This design was run with a modified .lib file in place of the original IHP SG13G2 PDK's. Gate delays, capacitances and power were changed (see the excerpt below), so these are not the results of the original IHP SG13G2. The PDK's .lef, .gds and wire RC files are unchanged.

<file path="src/rtl/apu_reg_writer.sv">
// APU register-write front end: decodes two-byte address/data frames from the
// serial receiver into the $4000-$400F register file and per-channel change toggles.
module apu_reg_writer #(
   parameter logic [15:0] TIMEOUT_CYCLES = 16'd50000
) (
   input  logic         clk,
   input  logic         rst,
   input  logic         rx_valid,
   input  logic [7:0]   rx_data,
   output logic [127:0] apu_regs,
   output logic [3:0]   reg_change,
   output logic         frame_error,
   output logic         write_strobe
);

   typedef enum logic {
      IDLE = 1'b0,
      DATA = 1'b1
   } state_t;

   localparam logic [15:0] LAST_WAIT = TIMEOUT_CYCLES - 16'd1;

   state_t      state;
   logic [3:0]  offset;
   logic [15:0] wait_cnt;

   // NOTE: sequential state uses non-blocking assignments so every register
   // samples pre-edge values, independent of statement order in this block.
   always_ff @(posedge clk) begin
      if (rst) begin
         // NOTE: the register file is a flat vector of flops, not a RAM, so it
         // can and must be cleared by reset; consumers read it every cycle.
         apu_regs     <= '0;
         reg_change   <= '0;
         frame_error  <= 1'b0;
         write_strobe <= 1'b0;
         state        <= IDLE;
         offset       <= '0;
         wait_cnt     <= '0;
      end else begin
         frame_error  <= 1'b0;
         write_strobe <= 1'b0;
         case (state)
            IDLE: begin
               if (rx_valid) begin
                  if (rx_data[7:4] == 4'b1000) begin
                     offset   <= rx_data[3:0];
                     wait_cnt <= '0;
                     state    <= DATA;
                  end else begin
                     frame_error <= 1'b1;
                  end
               end
            end
            DATA: begin
               // A byte arriving on the timeout cycle still completes the frame.
               if (rx_valid) begin
                  apu_regs[{offset, 3'b000} +: 8] <= rx_data;
                  write_strobe <= 1'b1;
                  if (offset[1:0] == 2'b11)
                     reg_change[offset[3:2]] <= ~reg_change[offset[3:2]];
                  state <= IDLE;
               end else if (wait_cnt == LAST_WAIT) begin
                  frame_error <= 1'b1;
                  state       <= IDLE;
               end else if (wait_cnt != 16'hFFFF) begin
                  wait_cnt <= wait_cnt + 16'd1;
               end
            end
            default: state <= IDLE;
         endcase
      end
   end

endmodule

</file>
<file path="config.mk">
export PLATFORM = ihp-sg13g2
export DESIGN_NAME = apu_reg_writer
export DESIGN_NICKNAME = d
export VERILOG_FILES = /design/src/rtl/apu_reg_writer.sv
export SDC_FILE = /design/constraint.sdc
export NUM_CORES = 1
export LEC_CHECK = 0
export BUFFER_PORTS_ARGS = -buffer_cell sg13g2_buf_2
export CAP_MARGIN = 10
export CORE_MARGIN = 22
export CORE_UTILIZATION = 55
export DETAILED_ROUTE_END_ITERATION = 6
export GPL_TIMING_DRIVEN = 0
export LIB_FILES = /design/modified/sg13g2_stdcell_typ_1p20V_25C.lib
export PLACE_DENSITY_LB_ADDON = 0.05
export SYNTH_ARGS = -nofsm -noshare
export SYNTH_HDL_FRONTEND = slang
export SYNTH_SLANG_ARGS = --single-unit
</file>
<file path="constraint.sdc">
create_clock -name clk -period 2.9 [get_ports clk]
set_input_delay 0.145 -clock clk [delete_from_list [all_inputs] [get_ports clk]]
set_output_delay 0.145 -clock clk [all_outputs]
set_load 0.01 [all_outputs]
</file>
<file path="ihp-sg13g2_excerpts/config.mk">
# Some lines of ihp-sg13g2/config.mk
# A value set with ?= is a default, which the design's own settings replace.
export DONT_USE_CELLS += \
sg13g2_lgcp_1 \
sg13g2_sighold \
sg13g2_slgcp_1 \
sg13g2_dfrbp_2
export IO_PLACER_V ?= Metal2
export IO_PLACER_H ?= Metal3
export CORE_MARGIN ?= 17.5
export PLACE_DENSITY ?= 0.65
export MIN_ROUTING_LAYER    ?= Metal2
export MAX_ROUTING_LAYER    ?= Metal5
</file>
<file path="ihp-sg13g2_excerpts/tech.lef">
# Some lines of ihp-sg13g2/lef/sg13g2_tech.lef
LAYER Metal2
  TYPE ROUTING ;
  DIRECTION VERTICAL ;
  PITCH 0.48 ;
  WIDTH 0.20 ;
END Metal2
LAYER Metal3
  TYPE ROUTING ;
  DIRECTION HORIZONTAL ;
  PITCH 0.42 ;
  WIDTH 0.20 ;
END Metal3
LAYER Metal4
  TYPE ROUTING ;
  DIRECTION VERTICAL ;
  PITCH 0.48 ;
  WIDTH 0.20 ;
END Metal4
LAYER Metal5
  TYPE ROUTING ;
  DIRECTION HORIZONTAL ;
  PITCH 0.42 ;
  WIDTH 0.20 ;
END Metal5
# Some lines of ihp-sg13g2/lef/sg13g2_stdcell.lef
SITE CoreSite
  CLASS CORE ;
  SIZE 0.48 BY 3.78 ;
END CoreSite
</file>
<file path="ihp-sg13g2_excerpts/setRC.tcl">
# Some lines of ihp-sg13g2/setRC.tcl
# kohm/um and pF/um, for estimates until the routed wires are extracted.
set_layer_rc -layer Metal2 -resistance 2.53519E-03 -capacitance 1.69121E-04
set_layer_rc -layer Metal3 -resistance 1.54329E-03 -capacitance 1.82832E-04
set_layer_rc -layer Metal4 -resistance 6.31424E-04 -capacitance 1.66454E-04
set_layer_rc -layer Metal5 -resistance 6.84051E-04 -capacitance 8.57431E-05
set_wire_rc -signal -resistance 2.07259E-03 -capacitance 1.73072E-04
set_wire_rc -clock -resistance 2.48603E-03 -capacitance 1.44812E-04
</file>
<file path="ihp-sg13g2_excerpts/modified/cells.lib">
/* Modified .lib (not the original IHP SG13G2 values) */
/* Excerpt of the modified library that the flow read. It holds, for a selection of cell families,
   the type with the most instances after synthesis of the first run. Some cells of the worst setup
   path after layout of the first run are included. Delay tables are given for some arcs of that
   path, cut to the rows and columns near its slews and loads. Where several tables fit an arc's
   edges, the slowest sets its delay; tables that set no delay on this path are left out. The other
   tables are samples, cut to their first index points. Everything else is left out. */
/* /design/modified/sg13g2_stdcell_typ_1p20V_25C.lib (modified) */
library (sg13g2_stdcell_typ_1p20V_25C) {
  delay_model : table_lookup;
  capacitive_load_unit (1,pf);
  leakage_power_unit : "1pW";
  time_unit : "1ns";
  voltage_unit : "1V";
  nom_voltage : 1.2;
  power_lut_template (POWER_7x7ds1) {
    variable_1 : input_transition_time;
    variable_2 : total_output_net_capacitance;
  }
  lu_table_template (TIMING_DELAY_7x7ds1) {
    variable_1 : input_net_transition;
    variable_2 : total_output_net_capacitance;
  }
  power_lut_template (passive_POWER_7x1ds1) {
    variable_1 : input_transition_time;
  }
  cell (sg13g2_a21oi_1) {
    area : 9.072;
    cell_leakage_power : 83.5682;
    pin (Y) {
      direction : "output";
      function : "!((A1*A2)+B1)";
      timing () {
        related_pin : "A1";
        timing_sense : negative_unate;
        timing_type : combinational;
        cell_rise (TIMING_DELAY_7x7ds1) {
          index_1 ("0.0186, 0.0966, 0.174");
          index_2 ("0.001, 0.0234, 0.039");
          values ( \
            "0.0520703, 0.19836, 0.298297", \
            "0.0806391, 0.23439, 0.334797", \
            "0.0962776, 0.264682, 0.366367" \
          );
        }
      }
      internal_power () {
        related_pin : "B1";
        rise_power (POWER_7x7ds1) {
          index_1 ("0.0186, 0.0966");
          index_2 ("0.001, 0.0234, 0.039");
          values ( \
            "0.00266778, 0.00320006, 0.00315096", \
            "0.00259707, 0.00290401, 0.00296115" \
          );
        }
      }
    }
    pin (A1) {
      direction : "input";
      capacitance : 0.00334545;
    }
    pin (A2) {
      direction : "input";
      capacitance : 0.00338493;
    }
    pin (B1) {
      direction : "input";
      capacitance : 0.0031949;
    }
  }
  cell (sg13g2_and2_1) {
    area : 9.072;
    cell_leakage_power : 101.831;
    pin (X) {
      direction : "output";
      function : "(A*B)";
      timing () {
        related_pin : "A";
        timing_sense : positive_unate;
        timing_type : combinational;
        cell_rise (TIMING_DELAY_7x7ds1) {
          index_1 ("0.0186, 0.0966, 0.174");
          index_2 ("0.001, 0.0234, 0.039");
          values ( \
            "0.0590048, 0.120223, 0.159119", \
            "0.0876536, 0.149738, 0.188566", \
            "0.106454, 0.169274, 0.208303" \
          );
        }
      }
    }
    pin (A) {
      direction : "input";
      capacitance : 0.00272054;
    }
    pin (B) {
      direction : "input";
      capacitance : 0.00271365;
    }
  }
  cell (sg13g2_buf_1) {
    area : 7.2576;
    cell_leakage_power : 52.9522;
    pin (X) {
      direction : "output";
      function : "A";
      timing () {
        related_pin : "A";
        timing_sense : positive_unate;
        timing_type : combinational;
        cell_rise (TIMING_DELAY_7x7ds1) {
          index_1 ("0.0186, 0.0966");
          index_2 ("0.039, 0.0648");
          values ( \
            "0.182725, 0.265442", \
            "0.221806, 0.304393" \
          );
        }
      }
    }
    pin (A) {
      direction : "input";
      capacitance : 0.00183335;
    }
  }
  cell (sg13g2_dfrbpq_1) {
    area : 48.9888;
    cell_leakage_power : 331.835;
    pin (Q) {
      direction : "output";
      function : "IQ";
      timing () {
        related_pin : "CLK";
        timing_sense : non_unate;
        timing_type : rising_edge;
        cell_rise (TIMING_DELAY_7x7ds1) {
          index_1 ("0.0186, 0.0966, 0.174");
          index_2 ("0.001, 0.0234, 0.039");
          values ( \
            "0.198516, 0.281376, 0.336387", \
            "0.246231, 0.329822, 0.38498", \
            "0.278831, 0.362268, 0.417412" \
          );
        }
      }
    }
    pin (CLK) {
      direction : "input";
      capacitance : 0.00246502;
      internal_power () {
        rise_power (passive_POWER_7x1ds1) {
          index_1 ("0.0186, 0.0966");
          values ( \
            "0.00927931, 0.00895482" \
          );
        }
      }
    }
    pin (D) {
      direction : "input";
      capacitance : 0.00126346;
    }
    pin (RESET_B) {
      direction : "input";
      capacitance : 0.00452713;
    }
    ff (IQ,IQN) {
      clear : "RESET_B'";
      clocked_on : "CLK";
      next_state : "D";
    }
  }
  cell (sg13g2_inv_1) {
    area : 5.4432;
    cell_leakage_power : 52.2927;
    pin (Y) {
      direction : "output";
      function : "!(A)";
      timing () {
        related_pin : "A";
        timing_sense : negative_unate;
        timing_type : combinational;
        cell_rise (TIMING_DELAY_7x7ds1) {
          index_1 ("0.0186, 0.0966");
          index_2 ("0.001, 0.0234, 0.039");
          values ( \
            "0.0211816, 0.0874438, 0.131981", \
            "0.0410284, 0.1312, 0.177512" \
          );
        }
      }
    }
    pin (A) {
      direction : "input";
      capacitance : 0.00252336;
    }
  }
  cell (sg13g2_mux2_1) {
    area : 18.144;
    cell_leakage_power : 110.853;
    pin (X) {
      direction : "output";
      function : "(!S*A0)+(S*A1)";
      timing () {
        related_pin : "A0";
        timing_sense : positive_unate;
        timing_type : combinational;
        cell_rise (TIMING_DELAY_7x7ds1) {
          index_1 ("0.0186, 0.0966, 0.174");
          index_2 ("0.001, 0.0234");
          values ( \
            "0.0855388, 0.162", \
            "0.12399, 0.200812", \
            "0.150155, 0.227944" \
          );
        }
      }
    }
    pin (A0) {
      direction : "input";
      capacitance : 0.00319763;
    }
    pin (A1) {
      direction : "input";
      capacitance : 0.0033173;
    }
    pin (S) {
      direction : "input";
      capacitance : 0.00580786;
    }
  }
  cell (sg13g2_nand2_1) {
    area : 7.2576;
    cell_leakage_power : 60.9342;
    pin (Y) {
      direction : "output";
      function : "!(A*B)";
      internal_power () {
        related_pin : "B";
        rise_power (POWER_7x7ds1) {
          index_1 ("0.0186, 0.0966, 0.174");
          index_2 ("0.001, 0.0234, 0.039");
          values ( \
            "0.00174552, 0.00187754, 0.00185545", \
            "0.00160901, 0.00175573, 0.00176038", \
            "0.00171311, 0.00170054, 0.00173375" \
          );
        }
      }
    }
    pin (A) {
      direction : "input";
      capacitance : 0.00268391;
    }
    pin (B) {
      direction : "input";
      capacitance : 0.00276965;
    }
  }
  cell (sg13g2_nand3_1) {
    area : 9.072;
    pin (Y) {
      direction : "output";
      function : "!(A*B*C)";
      timing () {
        related_pin : "B";
        timing_sense : negative_unate;
        timing_type : combinational;
        cell_fall (TIMING_DELAY_7x7ds1) {
          index_1 ("0.174, 0.3294");
          index_2 ("0.001, 0.0234");
          values ( \
            "0.0819714, 0.216419", \
            "0.101611, 0.262248" \
          );
        }
      }
    }
    pin (A) {
      direction : "input";
      capacitance : 0.00267819;
    }
    pin (B) {
      direction : "input";
      capacitance : 0.00279883;
    }
    pin (C) {
      direction : "input";
      capacitance : 0.00277063;
    }
  }
  cell (sg13g2_nor2_1) {
    area : 7.2576;
    cell_leakage_power : 48.0956;
    pin (Y) {
      direction : "output";
      function : "!(A+B)";
    }
    pin (A) {
      direction : "input";
      capacitance : 0.00367922;
    }
    pin (B) {
      direction : "input";
      capacitance : 0.00353206;
    }
  }
  cell (sg13g2_nor2b_1) {
    area : 9.072;
    pin (Y) {
      direction : "output";
      function : "!(A+!B_N)";
      timing () {
        related_pin : "A";
        timing_sense : negative_unate;
        timing_type : combinational;
        cell_rise (TIMING_DELAY_7x7ds1) {
          index_1 ("0.0186, 0.0966, 0.174, 0.3294");
          index_2 ("0.001, 0.0234, 0.039");
          values ( \
            "0.0370881, 0.176492, 0.271169", \
            "0.0611668, 0.213528, 0.308325", \
            "0.0741471, 0.248642, 0.344934", \
            "0.0918516, 0.30974, 0.415836" \
          );
        }
      }
    }
    pin (A) {
      direction : "input";
      capacitance : 0.00353741;
    }
    pin (B_N) {
      direction : "input";
      capacitance : 0.00274178;
    }
  }
  cell (sg13g2_o21ai_1) {
    area : 9.072;
    cell_leakage_power : 73.4512;
    pin (Y) {
      direction : "output";
      function : "!((A1+A2)*B1)";
      timing () {
        related_pin : "A1";
        timing_sense : negative_unate;
        timing_type : combinational;
        cell_rise (TIMING_DELAY_7x7ds1) {
          index_1 ("0.0186, 0.0966, 0.174");
          index_2 ("0.001, 0.0234, 0.039");
          values ( \
            "0.090236, 0.301896, 0.446828", \
            "0.12872, 0.345643, 0.490957", \
            "0.153743, 0.383083, 0.528929" \
          );
        }
      }
    }
    pin (A1) {
      direction : "input";
      capacitance : 0.00269724;
    }
    pin (A2) {
      direction : "input";
      capacitance : 0.00267248;
    }
    pin (B1) {
      direction : "input";
      capacitance : 0.0025677;
    }
  }
  cell (sg13g2_or2_1) {
    area : 9.072;
    cell_leakage_power : 71.2349;
    pin (X) {
      direction : "output";
      function : "(A+B)";
      timing () {
        related_pin : "B";
        timing_sense : positive_unate;
        timing_type : combinational;
        cell_fall (TIMING_DELAY_7x7ds1) {
          index_1 ("0.0966, 0.174");
          index_2 ("0.001, 0.0234");
          values ( \
            "0.125056, 0.194638", \
            "0.149084, 0.220272" \
          );
        }
      }
    }
    pin (A) {
      direction : "input";
      capacitance : 0.00286375;
    }
    pin (B) {
      direction : "input";
      capacitance : 0.00266466;
    }
  }
  cell (sg13g2_tiehi) {
    area : 7.2576;
    cell_leakage_power : 27.2911;
    pin (L_HI) {
      direction : "output";
      function : "1";
    }
  }
  cell (sg13g2_xnor2_1) {
    area : 14.5152;
    cell_leakage_power : 87.6452;
    pin (Y) {
      direction : "output";
      function : "!(A^B)";
      timing () {
        related_pin : "B";
        timing_sense : positive_unate;
        timing_type : combinational;
        when : "A";
        cell_rise (TIMING_DELAY_7x7ds1) {
          index_1 ("0.0966, 0.174, 0.3294, 0.6408");
          index_2 ("0.001, 0.0234, 0.039");
          values ( \
            "0.121401, 0.204081, 0.25636", \
            "0.147232, 0.230994, 0.283524", \
            "0.183718, 0.270502, 0.322778", \
            "0.234531, 0.329421, 0.381921" \
          );
        }
      }
    }
    pin (A) {
      direction : "input";
      capacitance : 0.00601532;
    }
    pin (B) {
      direction : "input";
      capacitance : 0.00544449;
    }
  }
}
</file>
(results with the modified .lib)
### Cells and area after synthesis of the first run, for the excerpt's cell types

Instances and area:

| cell type | number | area of all instances (um^2) |
|---|---|---|
| nand2_1 | 219 | 1589.4 |
| dfrbpq_1 | 155 | 7593.3 |
| a21oi_1 | 138 | 1251.9 |
| nor2_1 | 54 | 391.9 |
| buf_1 | 45 | 326.6 |
| nand3_1 | 44 | 399.2 |
| nor2b_1 | 19 | 172.4 |
| o21ai_1 | 17 | 154.2 |
| and2_1 | 13 | 117.9 |
| or2_1 | 6 | 54.4 |
| mux2_1 | 5 | 90.7 |
| inv_1 | 5 | 27.2 |
| xnor2_1 | 4 | 58.1 |
| tiehi | 1 | 7.3 |
| types not in the excerpt (21) | 77 | 999.7 |
| total | 802 | 13234.2 |

### Worst setup path after layout of the first run, arc by arc

With extracted wires. A load is pins plus wire; the timer also models wire resistance, so a delay can differ from the table's value at that load.

| launch | value |
|---|---|
| path type | reg-to-reg |
| launch clock arrival | 0.3944 ns |

Arcs:

| cell type | timing arc | transitions | wire delay to the input (ns) | input transition (ns) | fanout | load (pF) | arc delay (ns) | arrival at the output (ns) |
|---|---|---|---|---|---|---|---|---|
| dfrbpq_1 | CLK->Q | rise->rise | 0.0000 | 0.0278 | 2 | 0.0148 | 0.2552 | 0.6497 |
| buf_8 | A->X | rise->rise | 0.0001 | 0.0870 | 3 | 0.0156 | 0.1090 | 0.7588 |
| buf_1 | A->X | rise->rise | 0.0001 | 0.0280 | 8 | 0.0391 | 0.1873 | 0.9462 |
| nand3_1 | B->Y | rise->fall | 0.0003 | 0.1891 | 3 | 0.0156 | 0.1732 | 1.1197 |
| or2_1 | B->X | fall->fall | 0.0001 | 0.1392 | 1 | 0.0036 | 0.1465 | 1.2664 |
| buf_1 | A->X | fall->fall | 0.0000 | 0.0342 | 8 | 0.0433 | 0.1828 | 1.4492 |
| nor2b_1 | A->Y | fall->rise | 0.0003 | 0.1593 | 1 | 0.0028 | 0.0857 | 1.5353 |
| buf_2 | A->X | rise->rise | 0.0000 | 0.0712 | 2 | 0.0110 | 0.1114 | 1.6466 |
| buf_1 | A->X | rise->rise | 0.0001 | 0.0405 | 8 | 0.0406 | 0.1983 | 1.8450 |
| xnor2_1 | B->Y | rise->rise | 0.0007 | 0.1959 | 1 | 0.0046 | 0.1658 | 2.0116 |
| nor2_1 | B->Y | rise->fall | 0.0000 | 0.1141 | 1 | 0.0040 | 0.0596 | 2.0712 |

| at the end point | value |
|---|---|
| arrival time | 2.0712 ns |
| required time | 3.1285 ns |
| path slack | 1.0573 ns |

(results with the modified .lib)
==> results_dict.tcl, run 1 <==
set metrics [dict create \
    status "finished with violations" \
    violations "fanout limit" \
    antennaDiodeCount 0 \
    cp.arrival_ns 2.07 \
    crit_path_end_kind "register" \
    ctsResizeCount 0 \
    max_freq_ghz 0.543 \
    critical_path.max_fanout 8 \
    placed_area_um2 15900 \
    p_per_area_nw_per_um2 301 \
    drive_above_1_share 0.191 \
    slowest_delay_ns 0.26 \
    ys_seq_area_frac 0.574 \
    die_x_um 199 \
    ioPinCount 145 \
    fp.dieH_um 199 \
    crit_family "buffers and inverters" \
    grt_antenna_before_repair 0 \
    period_minus_slack_ns 1.84 \
    port_buffers 142 \
    rr_startpoint "state" \
    synthFlopType "dfrbpq_1" \
    die_area_um2 39600 \
    crit_path_top_delay_cell "dfrbpq_1" \
    wl_metal3_um 14400 \
    finalMaxSlewViolations 0 \
    netlist_area_um2 13200 \
    path_buf_inv 5 \
    maxCapViolCount 0 \
    netlist.top_cell.by_area "dfrbpq_1" \
    via_per_inst 5.44 \
    cts_setup_buffers 0 \
    cts.sinks 155 \
    firstDrtPassIters 4 \
    clk_latency_ns 0.40 \
    synthCells 802 \
    wl_per_cell_um 26.3 \
    hpwl_um 24100 \
    wl_um 31300 \
    ys_top_cells_by_area "dfrbpq_1 (57%), nand2_1 (12%), a21oi_1 (9.5%)" \
    stdcell_count 1191 \
    post-route-drc-count 0 \
    ant_nets 0 \
    dr_wl_metal4_um 1060 \
    postCtsHoldBufs 0 \
    hold_start "rx_valid" \
    area_delta_synth_final_pct 31.9 \
    stdcell_area_um2 17500 \
    totalNegativeSetupSlack_ns 0 \
    start_util 0.565 \
    slew_headroom 0.793 \
    fp.coreArea_um2 23400 \
    grt_pass1_vias 6720 \
    rows 40 \
    grt_first_pass_wirelength_um 47700 \
    numCtsBuffers 49 \
    startpoint "state" \
    wl_metal2_um 15900 \
    cp-start-kind "register" \
    cts_tree "done" \
    rsz0062_at_grt "false" \
    leakagePower_uw 0.251 \
    path_class "reg2reg" \
    cp_common_cell "buf_1" \
    required_ns 3.13 \
    gp_congestion 0.556 \
    grt_overflow 0 \
    setup_viol 0 \
    syn_area_per_cell_um2 16.5 \
    dp.cells 1137 \
    synth_top_area_share 0.574 \
    cts_root_buffer "buf_8" \
    fin_crit_sh 0.635 \
    n_tap_cell 0 \
    clock_path_buffers 3 \
    ys_warn_count 1 \
    synth_most_common_cell "nand2_1" \
    final.setup_skew_ns 0.00984 \
    clk_pin_slew_ns 0.03 \
    path_cells "buf_8, buf_1, nand3_1, or2_1, buf_1, nor2b_1, buf_2, buf_1, xnor2_1, nor2_1" \
    final_net_count 1199 \
    worstMarginPinSlew_ns 0.519 \
    yosys-top-cells-count "nand2_1 (219), dfrbpq_1 (155), a21oi_1 (138)" \
    synth_seq_cells 155 \
    drtIter0Drc 396 \
    vias 6484 \
    htreeDepth 5 \
    finalHoldViolations 0 \
    grt_usage 0.107 \
    drv_fanout 1 \
    vdd_drop_max_mv 4.16 \
    grt_max_degree 17 \
    hold_class "in2reg" \
    ys_types 35 \
]
## layout make-up
class	instances	area (um2)
Multi-Input combinational cell	574	4940
Clock buffer	49	1500
Tie cell	155	1120
Clock inverter	5	27.2
Buffer	67	662
Sequential cell	155	7590
Inverter	5	27.2
Fill cell	1069	5990
Timing Repair Buffer	181	1570
## cells in the final DEF, fill, tap and decap left out
cell type / n
buf_8: 38
nor4_1: 4
nor3_1: 8
and3_1: 5
a21oi_1: 138
buf_2: 153
nand4_1: 4
buf_16: 17
nor2_2: 3
a21o_2: 1
tiehi: 155
and4_1: 1
nor3_2: 4
buf_1: 84
inv_1: 10
o21ai_1: 17
or4_1: 1
nor4_2: 3
a221oi_1: 3
a21oi_2: 3
nor2b_1: 19
nor2_1: 54
dlygate4sd2_1: 1
and2_1: 13
nand3b_1: 1
or3_1: 1
mux2_1: 5
or2_1: 6
buf_4: 4
dfrbpq_1: 155
nand3_1: 44
nand2_1: 219
nand2_2: 2
nand2b_1: 11
xnor2_1: 4
## tightest hold or removal path: stages
cell and delay, ns:
buf_2 0.12, nand2_2 0.09, nor2_1 0.04
## sequential cells by signal, indices dropped and copies added, names as in the netlist
name          count
apu_regs        128
frame_error       1
offset            4
reg_change        4
state             1
wait_cnt         16
write_strobe      1
## final timing paths
| kind | cells after the start | slack (ns) | endpoint |
|---|---|---|---|
| worst min-delay path | 3 | 0.04 | write_strobe |
| worst max-delay path | 10 | 1.06 | reg_change[2] |
| worst max register to register | 10 | 1.06 | reg_change[2] |
| worst min register to register | 2 | 0.35 | apu_regs[90] |
## cells by family (layout without fill, tap and decap cells)
kind of cell / count (synthesis) / after routing / synth area share
and+or+nand+nor: 403 / 403 / 0.248
AOI/OAI and AO/OA: 162 / 162 / 0.114
DFF: 155 / 155 / 0.574
buffers and inverters: 72 / 307 / 0.0521
muxes: 5 / 5 / 0.00685
xor gates and xnor gates: 4 / 4 / 0.00439
other: 1 / 155 / 0.000548
## power breakdown
group,internal (uW),switching [uW]
logic,31.7,89.5
clock network,2040,654
registers,2430,0.564
total,4510,744
## metal layers
metal / GRT usage / share of wire
Metal5: 0 / 0.00051
Metal4: 0.00203 / 0.034
Metal3: 0.173 / 0.46
Metal2: 0.263 / 0.51
## per-stage QoR
step           power, uW  hold slack [ns]  setup slack, ns  utilization
5_1_grt             5380           0.0126            0.921        0.745
3_3_place_gp        2560            0.339             1.32        0.667
4_1_cts             5260           0.0150             1.06        0.745
3_5_place_dp        2570            0.342             1.08        0.679
2_1_floorplan       2520            0.330             1.56            -
6_report            5250           0.0420             1.06        0.745
Power figures use the tool's default switching activity.
==> run 2, diff against run 1 <==
Settings changed: ABC_AREA set to 1.
Clock period 2.9 ns to 1.8 ns, I/O delays scaled along.
(results with the modified .lib)
==> run 2 against run 1 <==
Compared with the run above:
- the flow still finishes with violations (fanout limit)
- via count increased by 1.9%
- register-to-register slack worse by 1.0 ns
- die area fell by 2.2%
- critical path type unchanged
==> results_dict.tcl, run 2 <==
set metrics [dict create \
    grt_usage 0.106 \
    hold_class "in2reg" \
    place_ws_ns -0.266 \
    path_class "reg2reg" \
    grt_overflow 0 \
    crit_path_end_kind "register" \
    ys_warn_count 1 \
    hpwl_um 23200 \
    grt_antenna_before_repair 0 \
    ys_top_cells_by_area "dfrbpq_1 (59%), o21ai_1 (10%), a21oi_1 (7.6%)" \
    whs_path_depth 3 \
    synthCells 803 \
    grt_pass1_vias 6561 \
    whs_ns 0.0407 \
    ant_nets 0 \
    yosys-top-cells-count "dfrbpq_1 (155), o21ai_1 (146), inv_1 (113)" \
    cts.sinks 155 \
    htreeDepth 5 \
    vdd_drop_max_mv 9.51 \
    placed_area_um2 15500 \
    clk_latency_ns 0.41 \
    largest_register_ffs 128 \
    final.setup_skew_ns 0.00905 \
    setup_viol 0 \
    vias 6609 \
    fillers 1020 \
    final_net_count 1221 \
    leakagePower_uw 0.249 \
    synthFlopType "dfrbpq_1" \
    period_minus_slack_ns 1.78 \
    cp.arrival_ns 2.01 \
    synth_seq_cells 155 \
    fp.coreArea_um2 23100 \
    dp.cells 1137 \
    syn_area_per_cell_um2 16.0 \
    worstMarginPinSlew_ns 0.341 \
    port_buffers 136 \
    slew_headroom 0.864 \
    multi_input_area_um2 4220 \
    rows 40 \
    clock_path_buffers 3 \
    p_per_area_nw_per_um2 484 \
    grt_first_pass_wirelength_um 46100 \
    ys_seq_area_frac 0.590 \
    ioPinCount 145 \
    status "finished with violations" \
    final_cell_mix "tiehi (155), dfrbpq_1 (152), buf_2 (148)" \
    gp_congestion 0.582 \
    max_freq_ghz 0.562 \
    grt_max_degree 17 \
    largest-register "apu_regs" \
    finalHoldViolations 0 \
    required_ns 2.03 \
    stdcell_area_um2 17500 \
    stdcell_count 1213 \
    violations "fanout limit" \
    antennaDiodeCount 0 \
    n_tap_cell 0 \
    die_x_um 197 \
    drtIter0Drc 473 \
    rsz0062_at_grt "true" \
    netlist_area_um2 12900 \
    rr_worst_depth 15 \
    drv_fanout 1 \
    largestRegisters "apu_regs x128, wait_cnt x16" \
    post-route-drc-count 0 \
    firstDrtPassIters 4 \
    critical_path.max_fanout 8 \
    cts_tree "done" \
    wl_per_cell_um 25.7 \
    netlist.top_cell.by_area "dfrbpq_1" \
    cp-start-kind "register" \
    start_util 0.557 \
    drive_above_1_share 0.202 \
    cts_root_buffer "buf_8" \
    fin_crit_sh 0.989 \
    area_delta_synth_final_pct 36.2 \
    die_area_um2 38800 \
    maxCapViolCount 0 \
    seq_area_um2 7600 \
    synth_most_common_cell "dfrbpq_1" \
    finalMaxSlewViolations 0 \
    numCtsBuffers 49 \
    setup_slack_ns 0.0198 \
    fp.dieH_um 197 \
    synth_top_area_share 0.590 \
    fin_util 0.759 \
    wl_um 31200 \
    final_common_cell "tiehi" \
    clk_pin_slew_ns 0.03 \
    ys_types 24 \
    via_per_inst 5.45 \
]
-- run 2: repair_timing --
item / 4_1_cts / 5_1_grt
setup buffers: 8 / 15
hold buffers: 3 / 0
pin swaps: 0 / 3
resized for setup: 25 / 34
endpoints found under the hold margin: 2 / 0
endpoints found under the setup margin: 73 / 83
-- run 2: final timing paths --
check,startpoint,endpoint,slack [ns]
worst min-delay path,rx_data[0],apu_regs[96],0.04
worst max register to register,offset[2],apu_regs[103],0.02
worst min register to register,apu_regs[2],apu_regs[2],0.35
worst max-delay path,offset[2],apu_regs[103],0.02
-- run 2: where the power goes --
part / internal (uW) / switching, uW
clock: 3290 / 1050
combinational: 58.1 / 154
sequential: 3930 / 4.78
total: 7280 / 1200
-- run 2: critical path: stages (launching register included) --
cell and delay, ns:
dfrbpq_1 0.22, buf_2 0.10, buf_4 0.13, inv_1 0.05, nand2_1 0.05, nand2_1 0.05
inv_2 0.05, buf_4 0.14, nor2_2 0.05, inv_1 0.05, nand2_2 0.07, nor2_2 0.11
buf_2 0.14, buf_4 0.14, o21ai_1 0.14, a21oi_1 0.12
-- run 2: cell type report --
class / count / share of cell area
flip-flops and latches: 155 / 0.434
multi-input cells: 477 / 0.241
repair buffers: 205 / 0.110
clock buffers: 49 / 0.0859
tie cells: 155 / 0.0642
inverters: 118 / 0.0385
plain buffers: 49 / 0.0250
clock inverters: 5 / 0.00155
-- run 2: logic make-up (layout without fill, tap and decap cells) --
| logic type | after synthesis | in the layout | synth area share |
|---|---|---|---|
| other cells | 1 | 155 | 0.000564 |
| compound gates | 263 | 263 | 0.188 |
| simple gates | 214 | 214 | 0.137 |
| buf+inv | 170 | 426 | 0.0836 |
| flops | 155 | 155 | 0.590 |
-- run 2: metrics by stage --
stage               total power [uW]  setup TNS (ns)
global route                    8700          -0.193
CTS                             8500               0
finish                          8480               0
global placement                4140          -0.119
detailed placement              4160          -10.41
floorplan                       4090               0
-- run 2: metal layers --
layer / GRT usage / wire (um) / vias to the layer above
Metal5: 0 / 1 / -
Metal3: 0.166 / 13600 / 222
Metal1: - / - / 3417
Metal2: 0.267 / 16200 / 2968
Metal4: 0.00241 / 1430 / 2
==> run 3, diff against run 2 <==
==> constraint.sdc (replaced) <==
create_clock -name clk -period 1.8 [get_ports clk]
set_input_delay 0.36 -clock clk [delete_from_list [all_inputs] [get_ports clk]]
set_output_delay 0.36 -clock clk [all_outputs]
set_load 0.01 [all_outputs]
(results with the modified .lib)
==> run 3 against run 2 <==
Compared with the run above:
- the flow still finishes with violations (fanout limit)
- utilization down 0.20 points
- count of clock-buffer cells in the layout unchanged
- fmax hardly changed
- critical path type unchanged
- largest cell class unchanged
==> results_dict.tcl, run 3 (synthesis gave the netlist of run 2 again) <==
set metrics [dict create \
    wl_um 31200 \
    dr_wl_metal4_um 1390 \
    largest_register_ffs 128 \
    cp.arrival_ns 2.01 \
    final_common_cell "tiehi" \
    grt_antenna_before_repair 0 \
    period_minus_slack_ns 1.78 \
    fillers 1024 \
    cts.sinks 155 \
    finalHoldViolations 0 \
    top_layer "Metal4" \
    cts_tree "done" \
    htreeDepth 5 \
    status "finished with violations" \
    ioPinCount 145 \
    fin_util 0.757 \
    die_area_um2 38800 \
    final.setup_skew_ns 0.00885 \
    grt_max_degree 17 \
    required_ns 2.03 \
    clk_pin_slew_ns 0.03 \
    maxCapViolCount 0 \
    vdd_drop_max_mv 9.53 \
    place_ws_ns -0.322 \
    rr_startpoint "offset[2]" \
    crit_path_end_kind "register" \
    cp-start-kind "register" \
    drv_fanout 1 \
    totalNegativeSetupSlack_ns 0 \
    rows 40 \
    final_net_count 1218 \
    cp_common_cell "buf_4" \
    area_delta_synth_final_pct 35.8 \
    critical_path.max_fanout 8 \
    cts_root_buffer "buf_8" \
    setup_viol 0 \
    whs_path_depth 2 \
    hold_class "in2reg" \
    final_cell_mix "tiehi (155), dfrbpq_1 (152), buf_2 (149)" \
    rr_worst_depth 15 \
    path_class "reg2reg" \
    fp.dieH_um 197 \
    n_tap_cell 0 \
    crit_path_end "apu_regs[103]" \
    whs_ns 0.104 \
    startpoint "offset[2]" \
    fp.coreArea_um2 23100 \
    wl_metal2_um 16200 \
    vias 6607 \
    max_freq_ghz 0.562 \
    setup_slack_ns 0.0208 \
    worstMarginPinSlew_ns 0.332 \
    wl_per_cell_um 25.8 \
    antennaDiodeCount 0 \
    wl_metal3_um 13600 \
    drive_above_1_share 0.203 \
    fin_crit_sh 0.988 \
    slew_headroom 0.868 \
    slowest_delay_ns 0.21 \
    port_buffers 136 \
    via_per_inst 5.46 \
    p_per_area_nw_per_um2 486 \
    crit_path_top_delay_cell "dfrbpq_1" \
    grt_first_pass_wirelength_um 46000 \
    worstReg2RegEnd "apu_regs[103]" \
    finalPower_uw 8490 \
    grt_pass1_vias 6550 \
    gp_congestion 0.582 \
    drtIter0Drc 451 \
    grt_usage 0.106 \
    leakagePower_uw 0.250 \
    die_x_um 197 \
    finalMaxSlewViolations 0 \
    path_cells "buf_2, buf_4, inv_1, nand2_1, nand2_1, inv_2, buf_4, nor2_2, inv_1, nand2_2, nor2_2, buf_2, buf_4, o21ai_1, a21oi_1" \
    clock_path_buffers 3 \
    rsz0062_at_grt "true" \
    ff2ff_setup_slack_ns 0.02 \
    clk_latency_ns 0.41 \
    hpwl_um 23200 \
    post-route-drc-count 0 \
    start_util 0.557 \
    violations "fanout limit" \
    largest-register "apu_regs" \
    grt_overflow 0 \
    numCtsBuffers 49 \
    firstDrtPassIters 5 \
    largestRegisters "apu_regs x128, wait_cnt x16" \
    ant_nets 0 \
]
run 3: cell count changes in the layout (fill, tap and decap cells not counted), sizes merged:
cell	previous run	this run
dlygate4sd3	3	0
run 3: critical path, delay by kind of cell (launching register included):
family | cells | cell delay, ns
AND/OR/NAND/NOR | 5 | 0.34
flip-flops | 1 | 0.21
AO/OA/AOI/OAI | 2 | 0.26
buffers and inverters | 8 | 0.79
run 3: metal layers:
metal / vias to the layer above / track usage
Metal5: - / 0
Metal4: 0 / 0.00241
Metal3: 219 / 0.166
Metal2: 2979 / 0.267
Metal1: 3409 / -
run 3: worst min-delay path by stage:
stage | startpoint | to
after global placement | apu_regs[2] | apu_regs[2]
after CTS | rst | write_strobe
after detailed placement | apu_regs[2] | apu_regs[2]
final | rst | write_strobe
after floorplan | apu_regs[0] | apu_regs[0]
after global routing | rst | write_strobe
run 3: through the flow:
stage / cells / area [um2]
after floorplan: 957 / 14000
after global placement: 1093 / 15200
after detailed placement: 1137 / 15500
after CTS: 1199 / 17200
after global routing: 1210 / 17500
final: 1210 / 17500
run 3: layout make-up:
cell class,count,area (um2),share of cell area
plain buffers,49,437,0.0250
clock inverters,5,27.2,0.00156
tie cells,155,1120,0.0644
multi-input cells,477,4220,0.242
clock buffers,49,1500,0.0861
flip-flops and latches,155,7600,0.435
repair buffers,202,1880,0.108
inverters,118,675,0.0386
run 3: what timing repair did:
item	in CTS	in global routing
setup endpoints to repair	73	84
hold buffers	0	0
pin swaps	0	3
gates resized for setup	25	35
setup buffers	8	15
run 3: report_power, final:
group | internal [uW] | total (uW) | switching, uW
Sequential | 3930 | 3930 | 4.80
Combinational | 55.4 | 209 | 154
Clock | 3290 | 4340 | 1050
